===== config.mk =====
export PLATFORM = asap7
export DESIGN_NAME = tank_btn_ctrl
export DESIGN_NICKNAME = d
export VERILOG_FILES = /design/src/rtl/tank_btn_ctrl.sv
export SDC_FILE = /design/constraint.sdc
export NUM_CORES = 1
export LEC_CHECK = 0
export BUFFER_PORTS_ARGS = -buffer_cell BUFx4_ASAP7_75t_R
export CAP_MARGIN = 20
export CORE_AREA = 2 2 13.1 13.3
export CORNER = BC
export CTS_BUF_LIST = BUFx16f_ASAP7_75t_R
export CTS_CLUSTER_SIZE = 12
export DETAILED_ROUTE_END_ITERATION = 8
export DIE_AREA = 0 0 15.1 15.3
export PLACE_DENSITY = 0.94
export SYNTH_ARGS = -nofsm -noshare
export SYNTH_HDL_FRONTEND = slang
export SYNTH_SLANG_ARGS = --single-unit

===== constraint.sdc =====
# times in ps, capacitances in fF
create_clock -name clk -period 390 [get_ports clk]
set_clock_uncertainty 20 [all_clocks]
set_input_delay 39 -clock clk [delete_from_list [all_inputs] [get_ports clk]]
set_output_delay 39 -clock clk [all_outputs]
set_load 2 [all_outputs]

===== src/rtl/tank_btn_ctrl.sv =====
// -----------------------------------------------------------------------------
// tank_btn_ctrl
//
// Purpose: conditions the five raw board buttons for the player tank
// controller. Each button is synchronised (2 flops), debounced (counter per
// button), and edge-detected. Direction keys drive a last-pressed-wins
// movement request. The shoot key drives a sticky request that holds until
// the consumer acknowledges it, so slow game logic cannot miss a press.
//
// Optional feature: define BTN_AUTOFIRE_EN to add an autofire counter that
// re-asserts sht_req every AUTOFIRE_CYCLES cycles while st stays held.
// The AUTOFIRE_CYCLES parameter exists only in that build.
//
// Ports:
//   clk        in   system clock (100 MHz)
//   rst        in   synchronous active-high reset
//   bt_w/a/s/d in   raw asynchronous direction buttons, active-high
//   bt_st      in   raw asynchronous shoot button, active-high
//   btn_db     out  debounced levels {st,d,s,a,w}, bit0 = w
//   mv_en      out  1 while a direction key is held (FSM in MOVE)
//   mv_dir     out  00 up(w), 01 down(s), 10 left(a), 11 right(d)
//   sht_req    out  sticky shoot request
//   sht_ack    in   one-cycle acknowledge from the consumer, clears sht_req
//   dbg_state  out  direction FSM state (0 IDLE, 1 MOVE)
//
// Handshake: sht_req is a level "valid"; sht_ack is a one-cycle "taken"
// strobe. sht_req drops on the cycle after sht_ack is sampled high unless a
// new request arrives in that same cycle, in which case it stays high.
// Requests never queue: extra presses while sht_req = 1 are absorbed.
// -----------------------------------------------------------------------------
module tank_btn_ctrl #(
   parameter int DEBOUNCE_CYCLES = 1_000_000,
   parameter int CNT_W           = 20
`ifdef BTN_AUTOFIRE_EN
   ,
   parameter int AUTOFIRE_CYCLES = 25_000_000
`endif
) (
   input  logic       clk,
   input  logic       rst,
   input  logic       bt_w,
   input  logic       bt_a,
   input  logic       bt_s,
   input  logic       bt_d,
   input  logic       bt_st,
   output logic [4:0] btn_db,
   output logic       mv_en,
   output logic [1:0] mv_dir,
   output logic       sht_req,
   input  logic       sht_ack,
   output logic       dbg_state
);

   typedef enum logic {
      ST_IDLE = 1'b0,
      ST_MOVE = 1'b1
   } mv_state_t;

   localparam logic [CNT_W-1:0] DB_MAX = CNT_W'(DEBOUNCE_CYCLES - 1);

   logic [4:0]       raw;
   logic [4:0]       s1_q, s1_d, s2_q, s2_d;
   logic [4:0]       db_q, db_d, db_dly_q, db_dly_d;
   logic [CNT_W-1:0] cnt_q [5];
   logic [CNT_W-1:0] cnt_d [5];
   logic [3:0]       dir_rise, dir_fall;
   logic             st_rise;
   logic             sht_set;
   mv_state_t        state_q, state_d;
   logic [1:0]       mv_dir_q, mv_dir_d;
   logic             sht_req_q, sht_req_d;

   assign raw = {bt_st, bt_d, bt_s, bt_a, bt_w};

   // Highest-priority key in a {d,s,a,w} vector: w > s > a > d.
   function automatic logic [1:0] pri_dir(input logic [3:0] v);
      if (v[0])      return 2'b00;
      else if (v[2]) return 2'b01;
      else if (v[1]) return 2'b10;
      else           return 2'b11;
   endfunction

   // Map a direction code back to its button bit in {d,s,a,w}.
   function automatic logic [3:0] dir_mask(input logic [1:0] d);
      case (d)
         2'b00:   return 4'b0001;
         2'b01:   return 4'b0100;
         2'b10:   return 4'b0010;
         default: return 4'b1000;
      endcase
   endfunction

   assign dir_rise = db_q[3:0] & ~db_dly_q[3:0];
   assign dir_fall = ~db_q[3:0] & db_dly_q[3:0];
   assign st_rise  = db_q[4] & ~db_dly_q[4];

`ifdef BTN_AUTOFIRE_EN
   localparam int AF_W = (AUTOFIRE_CYCLES > 2) ? $clog2(AUTOFIRE_CYCLES) : 1;
   localparam logic [AF_W-1:0] AF_MAX = AF_W'(AUTOFIRE_CYCLES - 1);

   logic [AF_W-1:0] af_cnt_q, af_cnt_d;
   logic            af_tick;

   // Held in reset on the edge-triggered request cycle so the first repeat
   // lands exactly AUTOFIRE_CYCLES cycles after it.
   always_comb begin
      af_tick  = 1'b0;
      af_cnt_d = '0;
      if (db_q[4] && !st_rise) begin
         if (af_cnt_q == AF_MAX) begin
            af_tick = 1'b1;
         end else begin
            af_cnt_d = af_cnt_q + AF_W'(1);
         end
      end
   end

   always_ff @(posedge clk) begin
      if (rst) af_cnt_q <= '0;
      else     af_cnt_q <= af_cnt_d;
   end

   assign sht_set = st_rise | af_tick;
`else
   assign sht_set = st_rise;
`endif

   always_comb begin
      s1_d     = raw;
      s2_d     = s1_q;
      db_dly_d = db_q;
      db_d     = db_q;
      for (int i = 0; i < 5; i++) begin
         cnt_d[i] = '0;
         // Count only while the synchronised level disagrees with the
         // accepted one; any agreement restarts qualification.
         if (s2_q[i] != db_q[i]) begin
            if (cnt_q[i] == DB_MAX) begin
               db_d[i] = s2_q[i];
            end else begin
               cnt_d[i] = cnt_q[i] + CNT_W'(1);
            end
         end
      end

      state_d  = state_q;
      mv_dir_d = mv_dir_q;
      case (state_q)
         ST_IDLE: begin
            if (|dir_rise) begin
               state_d  = ST_MOVE;
               mv_dir_d = pri_dir(dir_rise);
            end
         end
         ST_MOVE: begin
            // A new press outranks any release in the same cycle.
            if (|dir_rise) begin
               mv_dir_d = pri_dir(dir_rise);
            end else if (|(dir_fall & dir_mask(mv_dir_q))) begin
               if (|db_q[3:0]) mv_dir_d = pri_dir(db_q[3:0]);
               else            state_d  = ST_IDLE;
            end
         end
         default: state_d = ST_IDLE;
      endcase

      sht_req_d = sht_req_q;
      if (sht_ack) sht_req_d = 1'b0;
      if (sht_set) sht_req_d = 1'b1;
   end

   always_ff @(posedge clk) begin
      if (rst) begin
         s1_q      <= '0;
         s2_q      <= '0;
         db_q      <= '0;
         db_dly_q  <= '0;
         state_q   <= ST_IDLE;
         mv_dir_q  <= 2'b00;
         sht_req_q <= 1'b0;
         for (int i = 0; i < 5; i++) cnt_q[i] <= '0;
      end else begin
         s1_q      <= s1_d;
         s2_q      <= s2_d;
         db_q      <= db_d;
         db_dly_q  <= db_dly_d;
         state_q   <= state_d;
         mv_dir_q  <= mv_dir_d;
         sht_req_q <= sht_req_d;
         for (int i = 0; i < 5; i++) cnt_q[i] <= cnt_d[i];
      end
   end

   assign btn_db    = db_q;
   assign mv_en     = (state_q == ST_MOVE);
   assign mv_dir    = mv_dir_q;
   assign sht_req   = sht_req_q;
   assign dbg_state = state_q;

endmodule


==> results of run 1 <==
[layer usage]
layer	vias to the layer above	wire (um)
M1	1974	-
M2	2617	451
M3	177	636
M4	29	88
M5	0	24
M6	0	0
M7	-	0
[synthesized netlist by cell type (2+ instances only)]
library cell	instances
DFFHQNx1	124
NOR2x1	19
OR4x2	3
OR2x4	3
AOI211x1	2
AO32x1	2
BUFx3	8
OR3x1	38
OR2x2	17
OA21x2	2
OAI21x1	23
NOR3x1	4
OA211x2	10
AND2x2	38
OR5x1	8
INVx1	41
BUFx2	10
AND5x1	3
AND4x1	7
NAND2x1	55
AO21x1	2
OR3x4	2
OR4x1	29
AND3x1	68
XOR2x2	21
XNOR2x2	8
AND3x2	2
AO22x1	4
[timing repair]
action,CTS,global route
resized for setup,0,0
hold endpoints to repair,15,0
hold buffers,7,0
[final cells by class]
type | count | share of cell area [%]
Multi-Input combinational cell | 376 | 43.6
Sequential cell | 124 | 41.0
Clock buffer | 20 | 7.27
Tap cell | 82 | 2.71
Timing Repair Buffer | 24 | 2.54
Inverter | 41 | 2.03
Clock inverter | 12 | 0.908
[power by group]
part,internal (mW),switching (mW),total (mW),leakage (nW)
clock,0.481,0.239,0.719,7.03
sequential,0.485,0.00207,0.487,20.4
combinational,0.00757,0.00807,0.0157,28.9
total,0.973,0.249,1.22,56.3
[flip-flops by register name (all words and copies together) (netlist names)]
register,flops
db_dly_q,5
dbg_state,1
s1_q,5
sht_req,1
s2_q,5
cnt_q,100
btn_db,5
mv_dir,2
[through the flow]
stage / hold slack [ps] / cells / total power, mW / util [%]
after floorplan: 12.8 / 560 / 0.511 / -
after detailed placement: 13.5 / 640 / 0.513 / 66.0
after global placement: 13.1 / 640 / 0.513 / 66.0
after CTS: 1.46 / 679 / 1.22 / 72.4
final: -0.553 / 679 / 1.22 / 72.4
after global routing: 0.448 / 679 / 1.24 / 72.4
[worst max-delay path, stage by stage, from the launching register on]
cell and delay (ps):
DFFHQNx1 48, OR5x1 53, INVx1 12, AND4x1 29, NOR3x1 48, OA211x2 52
[worst paths after layout]
check                          start                      end  slack [ps]  cells after the start
min reg2reg       s1_q[0]$_SDFF_PP0_       s2_q[0]$_SDFF_PP0_           5                      1
max          cnt_q[0][40]$_SDFF_PP0_  cnt_q[0][53]$_SDFF_PP0_         115                      5
max reg2reg  cnt_q[0][40]$_SDFF_PP0_  cnt_q[0][53]$_SDFF_PP0_         115                      5
min                          sht_ack     sht_req$_SDFFE_PP0P_        -0.6                      4
[kinds of logic after synthesis]
family | share of synthesized area (%)
DFF | 46.4
and+or+nand+nor | 36.1
buffers and inverters | 4.32
AOI/OAI and AO/OA | 6.99
xor gates and xnor gates | 6.19
==> impl_metrics.json, run 1 <==
{
  "outcome": "finished, violations left",
  "violations": "negative hold slack",
  "dp_hpwl_um": 832,
  "worst-endpoint-arrival_ps": 294,
  "rsz0062_at_grt": "no",
  "htreeDepth": 4,
  "ir_worst_vdd_mv": 12.7,
  "multiInputGateArea_um2": 38.5,
  "dpl_cell_area_um2": 80.5,
  "antenna_cells": 0,
  "fmax_mhz": 3640,
  "cts.reportedPaths.clkPinSlew_ps": 10,
  "drtIter0Drc": 99,
  "yosysTopAreaCellShare_pct": 46.4,
  "io_pins": 18,
  "slew_headroom_pct": 67.9,
  "setup_ws_ps": 115,
  "die_w_um": 15.1,
  "final_cell_mix": "DFFHQNx1, AND3x1, NAND2x1, INVx1",
  "dieArea_um2": 231,
  "first_pass_iters": 4,
  "final_area_um2": 88.3,
  "path_max_fanout": 20,
  "wire_per_inst_um": 1.77,
  "path_class": "reg -> reg",
  "syn2layout_area_growth_pct": 13.2,
  "holdWs_ps": -0.553,
  "use_m3_pct": 13.9,
  "period_share_pct": 70.4,
  "pre_cts_ws_ps": 118,
  "first_global_vias": 4704,
  "start_kind": "flip-flop",
  "cts-root-buf": "BUFx16f",
  "synth-seq-cells": 124,
  "vias": 4797,
  "fin_nets": 592,
  "io_buffers": 17,
  "fillers": 508,
  "place.gp.congestion": 0.565,
  "routed_wl_um": 1200,
  "final_common_cell": "DFFHQNx1",
  "syn_nets": 568,
  "synthTopCellsByArea": "DFFHQNx1, AND3x1, NAND2x1, XOR2x2, AND2x2",
  "synthDistinctLibCells": 35,
  "avgSynthCellArea_um2": 0.139,
  "synth-main-ff-cell": "DFFHQNx1",
  "initial_core_util_pct": 64.0,
  "synth_area_um2": 78.0,
  "grt_pass1_wl_um": 2020,
  "seq_area_frac_synth_pct": 46.4,
  "grt-ovfl-total": 0,
  "period_needed_ps": 275,
  "cts_buffers": 17,
  "cts_buffer_depth": 2,
  "regArea_um2": 36.2,
  "finalSetupTns_ps": 0,
  "cts_tree": "done",
  "worst_slew_pin_slew_ps": 103,
  "grtUsageTotal_pct": 6.48,
  "crit_path_end_kind": "flip-flop",
  "drc": 0,
  "p_leak_nw": 56.3,
  "syn_inst": 560,
  "power.density_nw_per_um2": 13800,
  "rows": 41,
  "antenna_left": 0,
  "core_um2": 122,
  "yosys_warnings": 2,
  "routed_via_density": 7.06,
  "cts_setup_buffers": 0,
  "die_h_um": 15.3,
  "grt_max_degree": 21,
  "report.final.slew_viol_count": 0,
  "cts_sinks": 124,
  "grt-busiest-layer": "M3",
  "worstPathRequired_ps": 410,
  "yosys.area.top_type": "DFFHQNx1",
  "synthArstFlopShare_pct": 0,
  "layout-drive-gt1-share_pct": 27.5,
  "m4_usage_pct": 2.76,
  "clock_latency_ps": 54,
  "grt_util_m2_pct": 12.9,
  "setup-violations-final": 0,
  "finalHoldViolations": 1,
  "maxCapViolCount": 0,
  "worst_hold_path_type": "in -> reg"
}
Note: power is estimated with default switching activity, not from simulation.
==> run 2, diff against run 1 <==
--- a/config.mk
+++ b/config.mk
@@ -7,13 +7,13 @@
 export LEC_CHECK = 0
 export BUFFER_PORTS_ARGS = -buffer_cell BUFx4_ASAP7_75t_R
 export CAP_MARGIN = 20
-export CORE_AREA = 2 2 13.1 13.3
+export CORE_AREA = 2 2 14 14.2
 export CORNER = BC
 export CTS_BUF_LIST = BUFx16f_ASAP7_75t_R
 export CTS_CLUSTER_SIZE = 12
 export DETAILED_ROUTE_END_ITERATION = 8
-export DIE_AREA = 0 0 15.1 15.3
-export PLACE_DENSITY = 0.94
+export DIE_AREA = 0 0 16 16.2
+export PLACE_DENSITY = 0.86
 export SYNTH_ARGS = -nofsm -noshare
 export SYNTH_HDL_FRONTEND = slang
 export SYNTH_SLANG_ARGS = --single-unit
==> constraint.sdc (replaced) <==
# times in ps, capacitances in fF
create_clock -name clk -period 245 [get_ports clk]
set_clock_uncertainty 20 [all_clocks]
set_input_delay 24.5 -clock clk [delete_from_list [all_inputs] [get_ports clk]]
set_output_delay 24.5 -clock clk [all_outputs]
set_load 2 [all_outputs]
==> run 2 against run 1 <==
  * The run now ends clean
  * Via count increased by 3.4%
  * Design area up 3.6%
  * Critical path depth is 1 higher
  * Sequential share of layout area is 1.4 points lower
  * Register-to-register slack lost 110 ps
  * Global-route usage shrank 0.50 points
  * Clock power up 40%
  * Flip-flop and latch count stayed put
  * Critical endpoint is now cnt_q[0][14]$_SDFF_PP0_
  * Highest routed layer unchanged
==> impl_metrics.json, run 2 (same netlist as run 1, synthesis figures left out) <==
{
  "first_global_vias": 4844,
  "top_layer": "M5",
  "die_w_um": 16,
  "initial_core_util_pct": 55.0,
  "p_leak_nw": 60.7,
  "route.m3.wl_um": 634,
  "antenna_left": 0,
  "report.final.slew_viol_count": 0,
  "outcome": "complete, no violations",
  "finalHoldViolations": 0,
  "final_util_pct": 64.5,
  "dr_wl_m4_um": 76,
  "cts.reportedPaths.clkPinSlew_ps": 9,
  "vias": 4962,
  "syn2layout_area_growth_pct": 17.3,
  "place.gp.congestion": 0.550,
  "fin_nets": 637,
  "drc": 0,
  "cts-root-buf": "BUFx16f",
  "crit_path_end_kind": "flip-flop",
  "postCtsHoldBufs": 18,
  "path_max_fanout": 20,
  "grt_pass1_wl_um": 2110,
  "wire_per_inst_um": 1.67,
  "drtIter0Drc": 141,
  "r2r-start": "cnt_q[0][2]$_SDFF_PP0_",
  "worst-endpoint-arrival_ps": 261,
  "grt_max_degree": 21,
  "die_h_um": 16.2,
  "start_kind": "flip-flop",
  "routed_wl_um": 1220,
  "first_pass_iters": 3,
  "core_um2": 142,
  "antenna_cells": 0,
  "grt-ovfl-total": 0,
  "rows": 44,
  "worstPathRequired_ps": 263,
  "cts_buffers": 17,
  "final_cell_mix": "DFFHQNx1, AND3x1, NAND2x1, INVx1",
  "power.density_nw_per_um2": 19900,
  "rr_worst_depth": 6,
  "top_register": "cnt_q",
  "cts_buffer_depth": 2,
  "dp_hpwl_um": 879,
  "cp-endpoint": "cnt_q[0][14]$_SDFF_PP0_",
  "clock_latency_ps": 46,
  "regToRegSetupSlack_ps": 2,
  "io_buffers": 17,
  "largest_register_ffs": 100,
  "worst_slew_pin_slew_ps": 59.7,
  "io_pins": 18,
  "cts_tree": "done",
  "slew_headroom_pct": 81.3,
  "grtUsageTotal_pct": 5.98,
  "path_class": "reg -> reg",
  "cts_resized": 0,
  "ir_worst_vdd_mv": 6.22,
  "fmax_mhz": 4120,
  "finalSetupTns_ps": 0,
  "period_share_pct": 99.0,
  "period_needed_ps": 243,
  "crit_start": "cnt_q[0][2]$_SDFF_PP0_",
  "maxCapViolCount": 0,
  "routed_via_density": 6.81,
  "r2r-end": "cnt_q[0][14]$_SDFF_PP0_",
  "cts_sinks": 124,
  "final_common_cell": "DFFHQNx1",
  "dieArea_um2": 259,
  "wl_m2_um": 480,
  "rsz0062_at_grt": "no",
  "cts_setup_buffers": 0,
  "worst_hold_path_type": "in -> reg",
  "setup-violations-final": 0,
  "htreeDepth": 4,
  "layout-drive-gt1-share_pct": 32.3
}
-- run 2: cell count changes in the layout (fill, tap and decap cells not counted), sizes merged --
| cell | delta |
|---|---|
| BUF | +42 |
| INV | +2 |
-- run 2: through the flow --
| stage | power, mW | hold WS [ps] | instances | setup WS (ps) | area [um^2] |
|---|---|---|---|---|---|
| after floorplan | 0.813 | 6.65 | 560 | 1.49 | 78.0 |
| after global placement | 0.821 | 13.0 | 680 | 14.8 | 83.9 |
| after detailed placement | 0.822 | 13.1 | 680 | 10.9 | 83.9 |
| after CTS | 1.82 | 7.95 | 729 | 8.41 | 91.5 |
| after global routing | 1.85 | 9.77 | 729 | 2.18 | 91.5 |
| final | 1.82 | 11.3 | 729 | 2.34 | 91.5 |
-- run 2: how the worst min path moves through the flow --
stage          cells past startpoint                 end          startpoint
6_report                           5  s1_q[2]$_SDFF_PP0_                bt_s
5_1_grt                            5  s1_q[2]$_SDFF_PP0_                bt_s
4_1_cts                            5  s1_q[2]$_SDFF_PP0_                bt_s
3_5_place_dp                       1  s2_q[0]$_SDFF_PP0_  s1_q[0]$_SDFF_PP0_
3_3_place_gp                       1  s2_q[1]$_SDFF_PP0_  s1_q[1]$_SDFF_PP0_
2_1_floorplan                      1  s1_q[0]$_SDFF_PP0_                bt_w
-- run 2: layer usage --
layer / up-vias / global-route usage (%)
M1: 2063 / -
M2: 2683 / 12.5
M3: 189 / 12.3
M4: 27 / 2.15
M5: 0 / 1.95
M6: 0 / 0
M7: - / 0
-- run 2: power breakdown --
part,total [mW],internal [mW],switching [mW]
Sequential,0.775,0.773,0.00233
Combinational,0.0338,0.0182,0.0155
Clock,1.01,0.649,0.360
-- run 2: worst max-delay path: stages (launching register included) --
cell and delay, ps:
DFFHQNx1 43, OR5x1 47, OR2x2 26, OR4x1 31
AND3x1 16, BUFx3 21, AND2x2 23
-- run 2: layout make-up --
type | instances | area, um^2
fill | 605 | 50.3
multi-input combinational | 376 | 38.5
sequential | 124 | 36.2
timing repair buffer | 69 | 6.20
clock buffer | 17 | 5.45
tap | 88 | 2.57
inverter | 41 | 1.79
clock inverter | 14 | 0.831
